<file path="src/rtl/mips_pkg.sv">
`default_nettype none
// ============================================================================
// Module      : mips_pkg
// Description : Shared fetch-stage defaults: bus widths, NOP encoding and
//               fetch FSM state encoding.
// Revision    : 1.0 - initial release
// ============================================================================
package mips_pkg;

    localparam int c_DEF_ADDRESS_WIDTH = 32;
    localparam int c_DEF_INSTR_WIDTH   = 32;

    localparam logic [31:0] c_NOP_INSTR = 32'h0000_0000;

    typedef enum logic [1:0] {
        IDLE = 2'd0,
        REQ  = 2'd1,
        HOLD = 2'd2
    } fetch_state_t;

endpackage
`default_nettype wire

</file>
<file path="src/rtl/instr_fetch_unit_if.sv">
`default_nettype none
// ============================================================================
// Module      : instr_fetch_unit_if
// Description : Instruction-memory read channel between fetch unit (master)
//               and instruction memory (slave).
// Revision    : 1.0 - initial release
// ============================================================================
interface instr_fetch_unit_if #(
    parameter int ADDRESS_WIDTH = 32,
    parameter int INSTR_WIDTH   = 32
);
    logic                     o_IMemReq;
    logic [ADDRESS_WIDTH-1:0] o_IMemAddr;
    logic                     i_IMemValid;
    logic [INSTR_WIDTH-1:0]   i_IMemRdata;

    modport master (
        output o_IMemReq,
        output o_IMemAddr,
        input  i_IMemValid,
        input  i_IMemRdata
    );

    modport slave (
        input  o_IMemReq,
        input  o_IMemAddr,
        output i_IMemValid,
        output i_IMemRdata
    );
endinterface
`default_nettype wire

</file>
<file path="src/rtl/fetch_pc_reg.sv">
`default_nettype none
// ============================================================================
// Module      : fetch_pc_reg
// Description : Program counter with sequential increment and word-aligned
//               redirect; redirect has priority over increment.
// Revision    : 1.0 - initial release
// ============================================================================
module fetch_pc_reg #(
    parameter int                       ADDRESS_WIDTH = 32,
    parameter logic [ADDRESS_WIDTH-1:0] RESET_PC      = '0
) (
    input  logic                     i_CLK,
    input  logic                     i_RST,
    input  logic                     i_inc_en,
    input  logic                     i_redirect_en,
    input  logic [ADDRESS_WIDTH-1:0] i_target,
    output logic [ADDRESS_WIDTH-1:0] o_pc,
    output logic [ADDRESS_WIDTH-1:0] o_pc_plus4
);
    localparam logic [ADDRESS_WIDTH-1:0] c_ALIGN_MASK = ~ADDRESS_WIDTH'(3);
    localparam logic [ADDRESS_WIDTH-1:0] c_FOUR       = ADDRESS_WIDTH'(4);

    logic [ADDRESS_WIDTH-1:0] r_pc;

    // Low two bits are forced to zero so fetch addresses are always word aligned.
    always_ff @(posedge i_CLK) begin
        if (i_RST) begin
            r_pc <= RESET_PC & c_ALIGN_MASK;
        end else if (i_redirect_en) begin
            r_pc <= i_target & c_ALIGN_MASK;
        end else if (i_inc_en) begin
            r_pc <= r_pc + c_FOUR;
        end
    end

    assign o_pc       = r_pc;
    assign o_pc_plus4 = r_pc + c_FOUR;

endmodule
`default_nettype wire

</file>
<file path="src/rtl/instr_fetch_unit.sv">
`default_nettype none
// ============================================================================
// Module      : instr_fetch_unit
// Description : Single-outstanding instruction fetch stage with IDLE/REQ/HOLD
//               FSM, hold register and redirect/kill handling.
//               Optional: FETCH_STALL_CNT_EN adds o_FetchStallCnt.
// Revision    : 1.0 - initial release
// ============================================================================
module instr_fetch_unit
    import mips_pkg::*;
#(
    parameter int                       ADDRESS_WIDTH = c_DEF_ADDRESS_WIDTH,
    parameter int                       INSTR_WIDTH   = c_DEF_INSTR_WIDTH,
    parameter logic [ADDRESS_WIDTH-1:0] RESET_PC      = '0
) (
    input  logic                     i_CLK,
    input  logic                     i_RST,
    input  logic                     i_n_EN,
    input  logic                     i_PCSrcD,
    input  logic [ADDRESS_WIDTH-1:0] i_PCBranchD,
    instr_fetch_unit_if.master       imem,
    output logic [INSTR_WIDTH-1:0]   o_InstrF,
    output logic [ADDRESS_WIDTH-1:0] o_PCPlus4F,
    output logic                     o_ValidF,
    output logic                     o_StallReqF
`ifdef FETCH_STALL_CNT_EN
    ,
    output logic [31:0]              o_FetchStallCnt
`endif
);
    localparam logic [INSTR_WIDTH-1:0] c_NOP = INSTR_WIDTH'(c_NOP_INSTR);

    fetch_state_t             r_state;
    fetch_state_t             w_state_nxt;
    logic                     r_kill;
    logic                     w_kill_nxt;
    logic                     r_valid;
    logic                     w_valid_nxt;
    logic [INSTR_WIDTH-1:0]   r_instr;
    logic [INSTR_WIDTH-1:0]   w_instr_nxt;
    logic                     w_pc_inc;
    logic                     w_pc_redirect;
    logic                     w_imem_req;
    logic [ADDRESS_WIDTH-1:0] w_pc;
    logic [ADDRESS_WIDTH-1:0] w_pc_plus4;

    fetch_pc_reg #(
        .ADDRESS_WIDTH (ADDRESS_WIDTH),
        .RESET_PC      (RESET_PC)
    ) u_pc_reg (
        .i_CLK         (i_CLK),
        .i_RST         (i_RST),
        .i_inc_en      (w_pc_inc),
        .i_redirect_en (w_pc_redirect),
        .i_target      (i_PCBranchD),
        .o_pc          (w_pc),
        .o_pc_plus4    (w_pc_plus4)
    );

    always_ff @(posedge i_CLK) begin
        if (i_RST) begin
            r_state <= IDLE;
            r_kill  <= 1'b0;
            r_valid <= 1'b0;
            r_instr <= c_NOP;
        end else begin
            r_state <= w_state_nxt;
            r_kill  <= w_kill_nxt;
            r_valid <= w_valid_nxt;
            r_instr <= w_instr_nxt;
        end
    end

    always_comb begin
        w_state_nxt   = r_state;
        w_kill_nxt    = r_kill;
        w_valid_nxt   = r_valid;
        w_instr_nxt   = r_instr;
        w_pc_inc      = 1'b0;
        w_pc_redirect = 1'b0;
        w_imem_req    = 1'b0;

        case (r_state)
            IDLE: begin
                w_state_nxt = REQ;
            end
            REQ: begin
                w_imem_req = 1'b1;
                // Any response ends the outstanding request; a killed one is dropped
                // and the request is reissued at the (already redirected) PC.
                if (imem.i_IMemValid) begin
                    w_kill_nxt = 1'b0;
                    if (!r_kill && !i_PCSrcD) begin
                        w_instr_nxt = imem.i_IMemRdata;
                        w_valid_nxt = 1'b1;
                        w_state_nxt = HOLD;
                    end
                end else if (i_PCSrcD) begin
                    w_kill_nxt = 1'b1;
                end
            end
            HOLD: begin
                if (!i_n_EN && !i_PCSrcD) begin
                    w_pc_inc    = 1'b1;
                    w_valid_nxt = 1'b0;
                    w_state_nxt = REQ;
                end
            end
            default: begin
                w_state_nxt = IDLE;
            end
        endcase

        if (i_PCSrcD) begin
            w_pc_redirect = 1'b1;
            w_pc_inc      = 1'b0;
            w_valid_nxt   = 1'b0;
            w_state_nxt   = REQ;
        end
    end

    assign imem.o_IMemReq  = w_imem_req;
    assign imem.o_IMemAddr = w_pc;

    assign o_InstrF    = r_valid ? r_instr : c_NOP;
    assign o_PCPlus4F  = w_pc_plus4;
    assign o_ValidF    = r_valid;
    assign o_StallReqF = ~r_valid;

`ifdef FETCH_STALL_CNT_EN
    logic [31:0] r_stall_cnt;

    always_ff @(posedge i_CLK) begin
        if (i_RST) begin
            r_stall_cnt <= '0;
        end else if (o_StallReqF && (r_stall_cnt != '1)) begin
            r_stall_cnt <= r_stall_cnt + 32'd1;
        end
    end

    assign o_FetchStallCnt = r_stall_cnt;
`endif

endmodule
`default_nettype wire
</file>
<file path="src/flat_wrapper.sv">
// flat-port wrapper written by rule: the top's interface ports become plain ports
module instr_fetch_unit_flat import mips_pkg::*;
#(
    parameter int                       ADDRESS_WIDTH = c_DEF_ADDRESS_WIDTH,
    parameter int                       INSTR_WIDTH   = c_DEF_INSTR_WIDTH,
    parameter logic [ADDRESS_WIDTH-1:0] RESET_PC      = '0
)
  (i_CLK, i_RST, i_n_EN, i_PCSrcD, i_PCBranchD, o_InstrF, o_PCPlus4F, o_ValidF, o_StallReqF, imem_o_IMemReq, imem_o_IMemAddr, imem_i_IMemValid, imem_i_IMemRdata);
  instr_fetch_unit_if #(.ADDRESS_WIDTH(ADDRESS_WIDTH), .INSTR_WIDTH(INSTR_WIDTH)) imem_i ();
  input  logic i_CLK;
  input  logic i_RST;
  input  logic i_n_EN;
  input  logic i_PCSrcD;
  input  logic [ADDRESS_WIDTH-1:0] i_PCBranchD;
  output logic [INSTR_WIDTH-1:0] o_InstrF;
  output logic [ADDRESS_WIDTH-1:0] o_PCPlus4F;
  output logic o_ValidF;
  output logic o_StallReqF;
  output wire logic [$bits(imem_i.o_IMemReq)-1:0] imem_o_IMemReq;
  output wire logic [$bits(imem_i.o_IMemAddr)-1:0] imem_o_IMemAddr;
  input wire logic [$bits(imem_i.i_IMemValid)-1:0] imem_i_IMemValid;
  input wire logic [$bits(imem_i.i_IMemRdata)-1:0] imem_i_IMemRdata;
  assign imem_o_IMemReq = imem_i.o_IMemReq;
  assign imem_o_IMemAddr = imem_i.o_IMemAddr;
  assign imem_i.i_IMemValid = imem_i_IMemValid;
  assign imem_i.i_IMemRdata = imem_i_IMemRdata;
  instr_fetch_unit #(.ADDRESS_WIDTH(ADDRESS_WIDTH), .INSTR_WIDTH(INSTR_WIDTH), .RESET_PC(RESET_PC)) u_core (.i_CLK(i_CLK), .i_RST(i_RST), .i_n_EN(i_n_EN), .i_PCSrcD(i_PCSrcD), .i_PCBranchD(i_PCBranchD), .imem(imem_i), .o_InstrF(o_InstrF), .o_PCPlus4F(o_PCPlus4F), .o_ValidF(o_ValidF), .o_StallReqF(o_StallReqF));
endmodule
</file>
<file path="config.mk">
export PLATFORM = asap7
export DESIGN_NAME = instr_fetch_unit_flat
export DESIGN_NICKNAME = d
export VERILOG_FILES = /design/src/rtl/mips_pkg.sv /design/src/rtl/instr_fetch_unit_if.sv /design/src/rtl/fetch_pc_reg.sv /design/src/rtl/instr_fetch_unit.sv /design/src/flat_wrapper.sv
export SDC_FILE = /design/constraint.sdc
export NUM_CORES = 1
export LEC_CHECK = 0
export ABC_AREA = 1
export BUFFER_PORTS_ARGS = -buffer_cell BUFx2_ASAP7_75t_R
export CAP_MARGIN = 15
export CELL_PAD_IN_SITES_DETAIL_PLACEMENT = 1
export CELL_PAD_IN_SITES_GLOBAL_PLACEMENT = 2
export CORE_MARGIN = 1
export CORE_UTILIZATION = 34
export CORNER = BC
export DETAILED_ROUTE_END_ITERATION = 7
export PLACE_DENSITY_LB_ADDON = 0.1
export SLEW_MARGIN = 20
export SYNTH_ARGS = -nofsm -noshare
export SYNTH_HDL_FRONTEND = slang
export SYNTH_SLANG_ARGS = --single-unit
</file>
<file path="constraint.sdc">
# times in ps, capacitances in fF
create_clock -name i_CLK -period 567 [get_ports i_CLK]
set_clock_uncertainty 20 [all_clocks]
set_input_delay 85.05 -clock i_CLK [delete_from_list [all_inputs] [get_ports i_CLK]]
set_output_delay 85.05 -clock i_CLK [all_outputs]
set_load 5 [all_outputs]
</file>
* Yosys cells after proc, flatten, opt, wreduce, memory -nomap -nowiden
Cells that the tools add are included.
** Storage, ports and cells
- Flip-flop bits (word level) :: 68
- Latch bits :: 0
- Memory bits (writable) :: 0
- Bits in read-only memories :: 0
- Output and inout port bits :: 99
- Word-level logic and storage cells :: 52
- Memories kept :: 0
** Cells by class
- Add/subtract/negate cells :: 1
- Multipliers :: 0
- Divide/modulo/power cells :: 0
- Magnitude comparators :: 0
- Eq/ne operators :: 8
- Shift-type cells :: 0
- Muxes and demuxes :: 19
- Bitwise gates (word level) :: 1
- Reduce and logical (&&, ||, !) cells :: 16
** Operators by type and width (number)
- 2-to-1 mux 32 bit :: 3
- adder 32 x 3 -> 32 bit, second input constant :: 1
- 2-to-1 mux 1 bit :: 11
- AND reduction 3 bit :: 3
- 2-to-1 mux 2 bit :: 3
- != test 3 x 2 -> 1 bit, second input constant :: 2
- case mux 2 bit (3 select lines) :: 1
- nonzero test 2 bit :: 3
- != test 2 x 1 -> 1 bit, second input constant :: 2
- AND reduction 4 bit :: 1
- OR reduction 2 bit :: 2
- logical NOT 1 bit :: 3
- != test 3 bit, second input constant :: 1
- equality test 2 x 1 -> 1 bit, second input constant :: 1
- equality test 2 bit, second input constant :: 1
- logical AND 1 bit :: 2
- logical NOT 2 bit :: 1
- != test 2 bit, second input constant :: 1
- case mux 1 bit (2 select lines) :: 1
- AND reduction 2 bit :: 1
- inverter 1 bit :: 1

* Longest topological paths before layout
Gate-level depths: netlist of the first run.
- Depth after elaboration :: 7
- Mapped depth :: 9

* Modules after synthesis
Synthesis of the first run repeated with hierarchy kept, for this count alone.
** Second synthesis, totals
- Cells, all modules :: 574
- Area, all modules :: 71.209 um^2
** Modules (own cells, without submodules)
- fetch_pc_reg :: times used 1, cells each 333, area an instance 38.914 um^2
- instr_fetch_unit :: times used 1, cells each 241, area an instance 32.295 um^2

* Least setup slack after synthesis of the first run
Ideal clock, no wire load.
- Kind :: flip-flop to output port
- Start :: register u_core.u_pc_reg.r_pc[2], in the netlist u_core.u_pc_reg.o_pc[2]
- End :: output o_PCPlus4F[25]
- Arrival time :: 194.8 ps
- Slack :: 267.1 ps
- Stages on the path, launching flop included :: 8
- Buffers on the path :: 0
- Cell sequence :: DFFHQNx1 NOR2x2 NAND2x2 NOR2x1 NAND2x2 INVx3 NAND2x1 AND2x2
** On the way
- Longest elaborated chain between the ends :: 1
** Ends and longest elaborated chain
- from (decl) :: RTL line fetch_pc_reg.sv:23 : logic [ADDRESS_WIDTH-1:0] r_pc;
- from (signal assigned) :: RTL line fetch_pc_reg.sv:28 : r_pc <= RESET_PC & c_ALIGN_MASK;
- from (signal assigned) :: RTL line fetch_pc_reg.sv:30 : r_pc <= i_target & c_ALIGN_MASK;
- from (signal assigned) :: RTL line fetch_pc_reg.sv:32 : r_pc <= r_pc + c_FOUR;
- adder 32 x 3 -> 32 bit :: RTL line fetch_pc_reg.sv:37 : assign o_pc_plus4 = r_pc + c_FOUR;
- to (decl) :: RTL line flat_wrapper.sv:16 : output logic [ADDRESS_WIDTH-1:0] o_PCPlus4F;
No other way between the ends.

* Final worst setup path of the first run
- Start :: register u_core.u_pc_reg.r_pc[2], in the netlist u_core.u_pc_reg.o_pc[2]
- End :: output o_PCPlus4F[21]
Same word-level chain as after synthesis.

==> results of run 1 <==
## through the flow
stage	util	hold slack (ps)	instance area, sq um
finish	0.427	30.4	75.6
global route	0.427	28.4	75.6
CTS	0.427	28.4	75.6
global placement	0.417	29.5	73.8
floorplan	-	28.8	61.8
detailed placement	0.417	30.9	73.8
## worst max-delay path, stage by stage (launching register included)
cell and delay, ps:
DFFHQNx1 54, NOR2x2 23, NAND2x2 23, NOR2x1 22, NAND2x2 23, INVx3 11, NAND2x1 13, AND2x2 18
BUFx2 19
## state kept, by name (all words and copies together) (netlist names)
name,flops
u_core.r_instr,32
u_core.r_kill,1
u_core.u_pc_reg.o_pc,30
u_core.o_ValidF,1
u_core.r_state,2
## Yosys cell counts (all sizes together)
library cell  number  area, sq um
BUF               33         2.81
AOI211             1        0.175
AO21               2        0.175
NAND2             91         8.43
AO22               3        0.394
OAI21             11         1.28
AO31               3        0.700
AOI21             29         3.38
AOI22             27         3.94
NAND3             11         1.76
NOR3               2        0.321
OR3                1       0.0875
NOR2              76         7.06
AND3               4        0.350
INV               53         2.39
OR2                5        0.467
AND2              21         1.84
XOR2              14         2.25
DFFHQN            66         19.2
OA21               4        0.408
TIELO              1       0.0437
OA211             35         4.08
AND4               1        0.117
## power by group through the flow
| stage | Clock [mW] | Combinational (mW) | Sequential [mW] |
|---|---|---|---|
| floorplan | 0 | 0.0683 | 0.203 |
| global placement | 0 | 0.0923 | 0.204 |
| detailed placement | 0 | 0.0928 | 0.204 |
| CTS | 0.147 | 0.0931 | 0.198 |
| global route | 0.152 | 0.0967 | 0.199 |
| finish | 0.143 | 0.0925 | 0.198 |
## cell families after synthesis
family,count (synthesis),synth area share
XOR/XNOR,14,0.0364
flip-flops,66,0.312
AND/OR/NAND/NOR,212,0.331
buffers and inverters,86,0.0844
AO/OA/AOI/OAI,115,0.236
other,1,0.000709
## layer usage
| layer | part of all wire | wire length (um) |
|---|---|---|
| M7 | 0 | 0 |
| M2 | 0.40 | 629 |
| M5 | 0.073 | 115 |
| M6 | 0 | 0 |
| M4 | 0.071 | 112 |
| M3 | 0.46 | 721 |
## path summary, 6_finish.rpt
| path | start | endpoint | slack [ps] | depth (start not counted) |
|---|---|---|---|---|
| worst min register to register | u_core.r_kill$_SDFFE_PP0P_ | u_core.r_kill$_SDFFE_PP0P_ | 31 | 2 |
| worst max register to register | u_core.r_state[0]$_SDFFE_PP0P_ | u_core.r_instr[26]$_SDFFE_PP0P_ | 310 | 3 |
| worst min-delay path | imem_i_IMemValid | u_core.r_kill$_SDFFE_PP0P_ | 30 | 2 |
| worst max-delay path | u_core.u_pc_reg.o_pc[2]$_SDFFE_PP0P_ | o_PCPlus4F[21] | 204 | 8 |
## layout make-up
| class | count | share of cell area |
|---|---|---|
| clock inverter | 1 | 0.000964 |
| timing repair buffer | 163 | 0.158 |
| tap | 98 | 0.0378 |
| inverter | 53 | 0.0316 |
| sequential | 66 | 0.254 |
| multi-input combinational | 341 | 0.493 |
| tie | 4 | 0.00231 |
| clock buffer | 12 | 0.0226 |
==> impl_metrics.toml, run 1 <==
[place]
pre_cts_slack_ps = 200
numPortBuffers = 161
dpl.cell_count = 725
finalWeightedCongestion = 0.540
dp_hpwl_mm = 1.20

[clock_network]
postCtsSetupRepairBufs = 0
clockBufferDepth = 2
post_cts_resized = 0
htreeDepth = 3
root_buffer = "BUFx4"
tritoncts = "done"
clkSinkCount = 66
cts.clk_slew.worst_paths_ps = 16
cts_made_buffers = 9
insertion_delay_ps = 47
holdBufCountCts = 0

[yosys]
avgSynthCellArea_sq_um = 0.125
synthCells = 494
yosysSeqAreaShare = 0.312
netlist-cell-type-count = 31
synth_seq_cells = 66
syn_area_sq_um = 61.7
ys_warn_count = 1

[layout]
ff_latch_area_sq_um = 19.2
final_cells = 738
nets = 707
final_cell_mix = "BUFx2, NAND2x1, NOR2x1"
multi_input_area_sq_um = 37.3
fillCellCount = 1197
drive_gt1_frac = 0.434
area_delta_synth_final_pct = 22.6
mostFrequentLayoutCell = "BUFx2"
antennaDiodeCount = 0

[pwr]
powerDensity_nw_per_um2 = 5740
p_leak_nw = 43.6
comb_power_share = 0.213
seqPwrFrac = 0.457
swShare = 0.297
power_frac_clock = 0.330
switchingPower_mw = 0.129
p_int_mw = 0.305
peakVddDrop_mv = 1.37
total_power_mw = 0.434

[global_route]
grt.busiest_layer = "M2"
grtUsagem3 = 0.156
use_m4 = 0.0326
grt_pass1_wl_mm = 2.49
grtUsagem2 = 0.175
grt_usage = 0.0821
grt_overflow = 0
grt_max_degree = 66
grt_pass1_vias = 4858

[floorplanning]
die_h_um = 15.5
chipWidth_um = 15.5
num_io_pins = 168
rows = 49
start_util = 0.348
die_area_sq_um = 239
core_sq_um = 177

[timing]
max_freq_mhz = 2760
rsz0062_at_grt = "no"
worst_pin_slew_ps = 230
setup_viol = 0
finalCritPeriodShare = 0.639
drv_slew = 0
timing.final.crit_period_ps = 363
hold_violations = 0
final.setup.tns_ps = 0
fin_ws_ps = 204
slew_headroom = 0.280

[critical_path]
crit_arrival_ps = 258
crit_fanout = 6
critPathLaunchType = "register"
setup.worst_path.end_class = "primary output"
worstPathRequired_ps = 462
timing_worst_setup_path_type = "reg2out"

[detailed_routing]
dr.first_iter.drc_count = 99
finalWirelength_mm = 1.58
ant_nets = 0
drt_pre_antenna_iters = 4
drc = 0
wl_per_cell_um = 2.14
viasPerCell = 6.38
num_vias = 4711

[run]
cap_violations = 0

[worst_hold_path]
holdCritPathClass = "in2reg"

[run_status]
status = "complete, no violations"
(Power assumes the default switching activity.)
==> inputs of run 2 (changes only) <==
--- a/config.mk
+++ b/config.mk
@@ -11,7 +11,7 @@
 export CELL_PAD_IN_SITES_DETAIL_PLACEMENT = 1
 export CELL_PAD_IN_SITES_GLOBAL_PLACEMENT = 2
 export CORE_MARGIN = 1
-export CORE_UTILIZATION = 34
+export CORE_UTILIZATION = 31
 export CORNER = BC
 export DETAILED_ROUTE_END_ITERATION = 7
 export PLACE_DENSITY_LB_ADDON = 0.1
==> constraint.sdc (replaced) <==
# times in ps, capacitances in fF
create_clock -name i_CLK -period 350 [get_ports i_CLK]
set_clock_uncertainty 20 [all_clocks]
set_input_delay 52.5 -clock i_CLK [delete_from_list [all_inputs] [get_ports i_CLK]]
set_output_delay 52.5 -clock i_CLK [all_outputs]
set_load 5 [all_outputs]
==> run 2 against run 1 <==
Sequential share of layout area shrank 1.2 points. Wire length grew 3.0%. Sequential power grew 62%. Total power grew 69%. Combinational power grew 72%. Non-clock buffer count grew 45. Via count grew 4.6%. Clock-buffer cell count is the same. Design area grew 5.1%. Largest power group unchanged.
==> impl_metrics.toml, run 2 (synthesis gave the netlist of run 1 again) <==
[run_status]
status = "complete, no violations"

[detailed_routing]
wl_per_cell_um = 2.06
wl_m4_um = 103
finalWirelength_mm = 1.63
viasPerCell = 6.24
route.m3.wl_um = 717
drc = 0
ant_nets = 0
wl_m2_um = 678
drt_pre_antenna_iters = 3
dr.first_iter.drc_count = 93
top_layer = "M5"
num_vias = 4926

[critical_path]
setup.worst_path.end_class = "primary output"
crit_fanout = 6
cpMaxStageDelayCell = "DFFHQNx1"
cpMostUsedCell = "NAND2x2"
reg2reg_depth = 5
critPathMaxStageDelay_ps = 54
cp_cell_sequence = "NOR2x2 -> NAND2x2 -> NOR2x1 -> NAND2x2 -> INVx3 -> NAND2x1 -> AND2x2 -> BUFx2"
crit_path_end = "o_PCPlus4F[25]"
timing_worst_setup_path_type = "reg2out"
critPathLaunchType = "register"
reg2reg_to = "u_core.r_instr[14]$_SDFFE_PP0P_"
crit_start = "u_core.u_pc_reg.o_pc[2]$_SDFFE_PP0P_"
ff2ff_setup_slack_ps = 115
worstPathRequired_ps = 278
r2r_start = "u_core.r_state[0]$_SDFFE_PP0P_"
crit_arrival_ps = 256

[floorplanning]
chipWidth_um = 16.1
num_io_pins = 168
core_sq_um = 193
die_h_um = 16.1
rows = 51
start_util = 0.319
die_area_sq_um = 259

[clock_network]
post_cts_resized = 0
cts.clk_slew.worst_paths_ps = 19
clkSinkCount = 66
holdBufCountCts = 28
tritoncts = "done"
htreeDepth = 3
root_buffer = "BUFx4"
insertion_delay_ps = 47
postCtsSetupRepairBufs = 0
clockBufferDepth = 2
cts_made_buffers = 9

[timing]
finalCritPeriodShare = 0.938
timing.final.crit_period_ps = 328
drv_slew = 0
fin_ws_ps = 21.7
max_freq_mhz = 3050
hold_violations = 0
worst_pin_slew_ps = 162
setup_viol = 0
slew_headroom = 0.494
rsz0062_at_grt = "no"
final.setup.tns_ps = 0

[pwr]
switchingPower_mw = 0.225
peakVddDrop_mv = 2.26
swShare = 0.308
powerDensity_nw_per_um2 = 9200
power_frac_clock = 0.345
p_leak_nw = 46.2
comb_power_share = 0.217
seqPwrFrac = 0.438
p_int_mw = 0.506
total_power_mw = 0.731

[layout]
nets = 752
top_register = "u_core.r_instr"
final_cell_mix = "BUFx2, NAND2x1, NOR2x1"
area_delta_synth_final_pct = 28.8
antennaDiodeCount = 0
drive_gt1_frac = 0.474
fin_area_sq_um = 79.5
mostFrequentLayoutCell = "BUFx2"
final_cells = 790
largest_reg_flops = 32

[global_route]
grt_max_degree = 38
grt_pass1_vias = 4998
grt_overflow = 0
grt_pass1_wl_mm = 2.56
grt_usage = 0.0778

[place]
dpl.cell_count = 734
pre_cts_slack_ps = 71.7
dp_hpwl_mm = 1.26
numPortBuffers = 161
finalWeightedCongestion = 0.545
place_area_sq_um = 74.5

[run]
cap_violations = 0

[worst_hold_path]
holdCritPathClass = "in2reg"
run 2: cell types whose count changed in the layout (fill, tap and decap cells not counted), sizes merged:
cell  before  now
BUF      175  220
INV       54   57
run 2: worst min path at each step:
stage | from | endpoint | slack [ps] | cells past startpoint
after floorplan | u_core.r_kill$_SDFFE_PP0P_ | u_core.r_kill$_SDFFE_PP0P_ | 29 | 2
after global placement | u_core.r_kill$_SDFFE_PP0P_ | u_core.r_kill$_SDFFE_PP0P_ | 30 | 2
after detailed placement | u_core.r_kill$_SDFFE_PP0P_ | u_core.r_kill$_SDFFE_PP0P_ | 31 | 2
after CTS | imem_i_IMemRdata[7] | u_core.r_instr[7]$_SDFFE_PP0P_ | 0.7 | 2
after global routing | imem_i_IMemRdata[6] | u_core.r_instr[6]$_SDFFE_PP0P_ | 0.05 | 2
final | imem_i_IMemRdata[8] | u_core.r_instr[8]$_SDFFE_PP0P_ | 3 | 2
run 2: critical path, delay by kind of cell (launching register included):
family,cells,cell delay [ps]
simple gates,6,122
buf+inv,2,29
flops,1,54
run 2: metal layers:
metal,global-route usage,vias to the layer above
M1,-,1976
M5,0.0425,0
M4,0.0246,122
M7,0,-
M2,0.171,2587
M3,0.145,241
M6,0,0
run 2: per-stage QoR:
step           utilization  hold slack, ps
4_1_cts              0.407           0.713
3_3_place_gp         0.385            29.6
2_1_floorplan            -            28.8
5_1_grt              0.411          0.0476
6_report             0.411            3.17
3_5_place_dp         0.385            30.7
run 2: area by class of cell:
cell class | instances | area, sq um
clock buffer | 12 | 1.71
clock inverter | 4 | 0.350
fill | 1315 | 114
inverter | 53 | 2.39
multi-input combinational | 341 | 37.3
sequential | 66 | 19.2
tap | 102 | 2.97
tie | 4 | 0.175
timing repair buffer | 208 | 15.4
run 2: power by group through the flow:
stage / logic, mW / registers (mW) / clock network, mW
after floorplan: 0.111 / 0.329 / 0
after global placement: 0.150 / 0.330 / 0
after CTS: 0.158 / 0.320 / 0.257
after detailed placement: 0.150 / 0.331 / 0
final: 0.159 / 0.320 / 0.252
after global routing: 0.167 / 0.321 / 0.267
==> inputs of run 3 (changes only) <==
--- a/config.mk
+++ b/config.mk
@@ -11,11 +11,13 @@
 export CELL_PAD_IN_SITES_DETAIL_PLACEMENT = 1
 export CELL_PAD_IN_SITES_GLOBAL_PLACEMENT = 2
 export CORE_MARGIN = 1
-export CORE_UTILIZATION = 31
+export CORE_UTILIZATION = 33
 export CORNER = BC
 export DETAILED_ROUTE_END_ITERATION = 7
 export PLACE_DENSITY_LB_ADDON = 0.1
 export SLEW_MARGIN = 20
 export SYNTH_ARGS = -nofsm -noshare
 export SYNTH_HDL_FRONTEND = slang
+export SYNTH_HIERARCHICAL = 1
+export SYNTH_MINIMUM_KEEP_SIZE = 0
 export SYNTH_SLANG_ARGS = --single-unit
==> run 3 against run 2 <==
Clock power grew 6%. Die area up 7.3%. Worst setup slack got worse by 4.4 ps. Clock-buffer cell count up 2. Final cell count up 12%. Total power increased by 4.5%. Global-route usage rose by 0.23 points. Via count rose by 9.9%. Register-to-register slack improved by 3 ps. Fmax is 1.3% lower. Worst hold slack got worse by 1.7 ps. Critical endpoint is now o_PCPlus4F[24].
==> impl_metrics.toml, run 3 <==
[layout]
mostFrequentLayoutCell = "BUFx2"
drive_gt1_frac = 0.381
antennaDiodeCount = 0
fillCellCount = 1436
final_cell_mix = "BUFx2, NOR2x1, INVx1"
top_register = "u_core/r_instr"
largest_reg_flops = 32
nets = 839
area_delta_synth_final_pct = 25.0

[floorplanning]
num_io_pins = 168
die_area_sq_um = 279
die_h_um = 16.7
rows = 54
start_util = 0.334
chipWidth_um = 16.7
core_sq_um = 213

[clock_network]
cts_made_buffers = 9
htreeDepth = 3
postCtsSetupRepairBufs = 0
tritoncts = "done"
root_buffer = "BUFx4"
clockBufferDepth = 2
clkSinkCount = 66
insertion_delay_ps = 47
cts.clk_slew.worst_paths_ps = 19

[pwr]
comb_power_share = 0.241
peakVddDrop_mv = 2.62
p_int_mw = 0.517
seqPwrFrac = 0.410
p_leak_nw = 50.8
switchingPower_mw = 0.247
swShare = 0.323
power_frac_clock = 0.349
powerDensity_nw_per_um2 = 8590

[global_route]
grt_pass1_vias = 5834
grt_max_degree = 35
grt_pass1_wl_mm = 2.87
grt_overflow = 0
grt_usage = 0.0801

[place]
pre_cts_slack_ps = 69.3
finalWeightedCongestion = 0.567
numPortBuffers = 161
dp_hpwl_mm = 1.35

[worst_hold_path]
holdCritPathClass = "in2reg"

[yosys]
synth_seq_cells = 66
yosysSeqAreaShare = 0.270
synthCells = 574
synth_area_leaders = "DFFHQNx1, AOI21x1, NAND3x1"
netlist-cell-type-count = 26
yosysMostFrequentCell = "NOR2x1"
ys_warn_count = 34
synth-main-ff-cell = "DFFHQNx1"
synth_top_cells_by_count = "NOR2x1, INVx1, AOI21x1"
avgSynthCellArea_sq_um = 0.124
syn_area_sq_um = 71.2
synth_top_area_cell = "DFFHQNx1"
synthArstFlopShare = 0
synth_top_area_frac = 0.270

[critical_path]
reg2reg_depth = 9
reg2reg_to = "u_core/u_pc_reg/o_pc[25]$_SDFFE_PP0P_"
setup.worst_path.end_class = "primary output"
crit_arrival_ps = 260
r2r_start = "u_core/r_state[0]$_SDFFE_PP0P_"
ff2ff_setup_slack_ps = 118
crit_path_end = "o_PCPlus4F[24]"
timing_worst_setup_path_type = "reg2out"
crit_fanout = 5
critPathLaunchType = "register"
worstPathRequired_ps = 278
crit_start = "u_core/u_pc_reg/o_pc[2]$_SDFFE_PP0P_"

[timing]
worst_pin_slew_ps = 220
final.setup.tns_ps = 0
slew_headroom = 0.313
setup_viol = 0
fin_ws_ps = 17.3
timing.final.crit_period_ps = 333
rsz0062_at_grt = "no"
drv_slew = 0
max_freq_mhz = 3010
finalCritPeriodShare = 0.950
hold_violations = 0

[detailed_routing]
drt_pre_antenna_iters = 3
num_vias = 5412
finalWirelength_mm = 1.79
viasPerCell = 6.13
wl_per_cell_um = 2.03
dr.first_iter.drc_count = 34
drc = 0
ant_nets = 0

[run_status]
status = "complete, no violations"

[run]
cap_violations = 0
[run 3: cells by family after synthesis]
group	synth area share
DFF	0.270
xor gates and xnor gates	0.0338
and+or+nand+nor	0.334
AOI/OAI and AO/OA	0.256
buffers and inverters	0.106
other	0.000614
[run 3: final cells by class]
type	instances	area (sq um)	share of cell area
clock buffer	14	2.01	0.0226
clock inverter	2	0.146	0.00164
inverter	81	3.70	0.0416
multi-input combinational	388	44.4	0.498
sequential	66	19.2	0.216
tap	108	3.15	0.0354
tie	4	0.175	0.00197
timing repair buffer	220	16.2	0.182
[run 3: per-stage QoR]
| stage | instance area (sq um) | power [mW] | std cells | hold slack, ps | utilization |
|---|---|---|---|---|---|
| 2_1_floorplan | 71.3 | 0.459 | 577 | 24.2 | - |
| 3_3_place_gp | 83.1 | 0.496 | 816 | 25.2 | 0.390 |
| 3_5_place_dp | 83.1 | 0.497 | 816 | 26.7 | 0.390 |
| 4_1_cts | 88.8 | 0.770 | 880 | 0.204 | 0.416 |
| 5_1_grt | 89.0 | 0.787 | 883 | 0.0442 | 0.417 |
| 6_report | 89.0 | 0.764 | 883 | 1.48 | 0.417 |
[run 3: power groups by stage]
stage / clock [mW] / combinational [mW] / sequential (mW)
finish: 0.267 / 0.184 / 0.313
global route: 0.280 / 0.192 / 0.314
CTS: 0.270 / 0.186 / 0.314
detailed placement: 0 / 0.174 / 0.324
global placement: 0 / 0.173 / 0.324
floorplan: 0 / 0.136 / 0.323
[run 3: worst min path at each step]
stage,slack (ps),end,startpoint,cells after the start
after floorplan,24,u_core/r_instr[29]$_SDFFE_PP0P_,u_core/r_instr[29]$_SDFFE_PP0P_,3
after global placement,25,u_core/r_instr[29]$_SDFFE_PP0P_,u_core/r_instr[29]$_SDFFE_PP0P_,3
after detailed placement,27,u_core/r_instr[9]$_SDFFE_PP0P_,u_core/r_instr[9]$_SDFFE_PP0P_,3
after CTS,0.2,u_core/r_instr[16]$_SDFFE_PP0P_,imem_i_IMemRdata[16],3
after global routing,0.04,u_core/r_instr[0]$_SDFFE_PP0P_,imem_i_IMemRdata[0],3
final,1,u_core/r_instr[16]$_SDFFE_PP0P_,imem_i_IMemRdata[16],3
[run 3: critical path, stage by stage, from the launching register on]
cell	delay, ps
DFFHQNx1	56
NOR2x2	21
NAND2x1	22
NOR2x2	22
NAND2x1	27
INVx1	11
NAND2x1	13
AND2x2	18
BUFx2	19
[run 3: layer usage]
| layer | GRT usage | vias up | wire length (um) |
|---|---|---|---|
| M6 | 0 | 0 | 0 |
| M3 | 0.173 | 237 | 913 |
| M1 | - | 2220 | - |
| M2 | 0.162 | 2851 | 695 |
| M7 | 0 | - | 0 |
| M4 | 0.0236 | 104 | 96 |
| M5 | 0.0292 | 0 | 89 |
[run 3: timing repair]
action	4_1_cts	5_1_grt
hold buffers	48	3
endpoints found under the hold margin	48	3
gates resized for setup	0	0
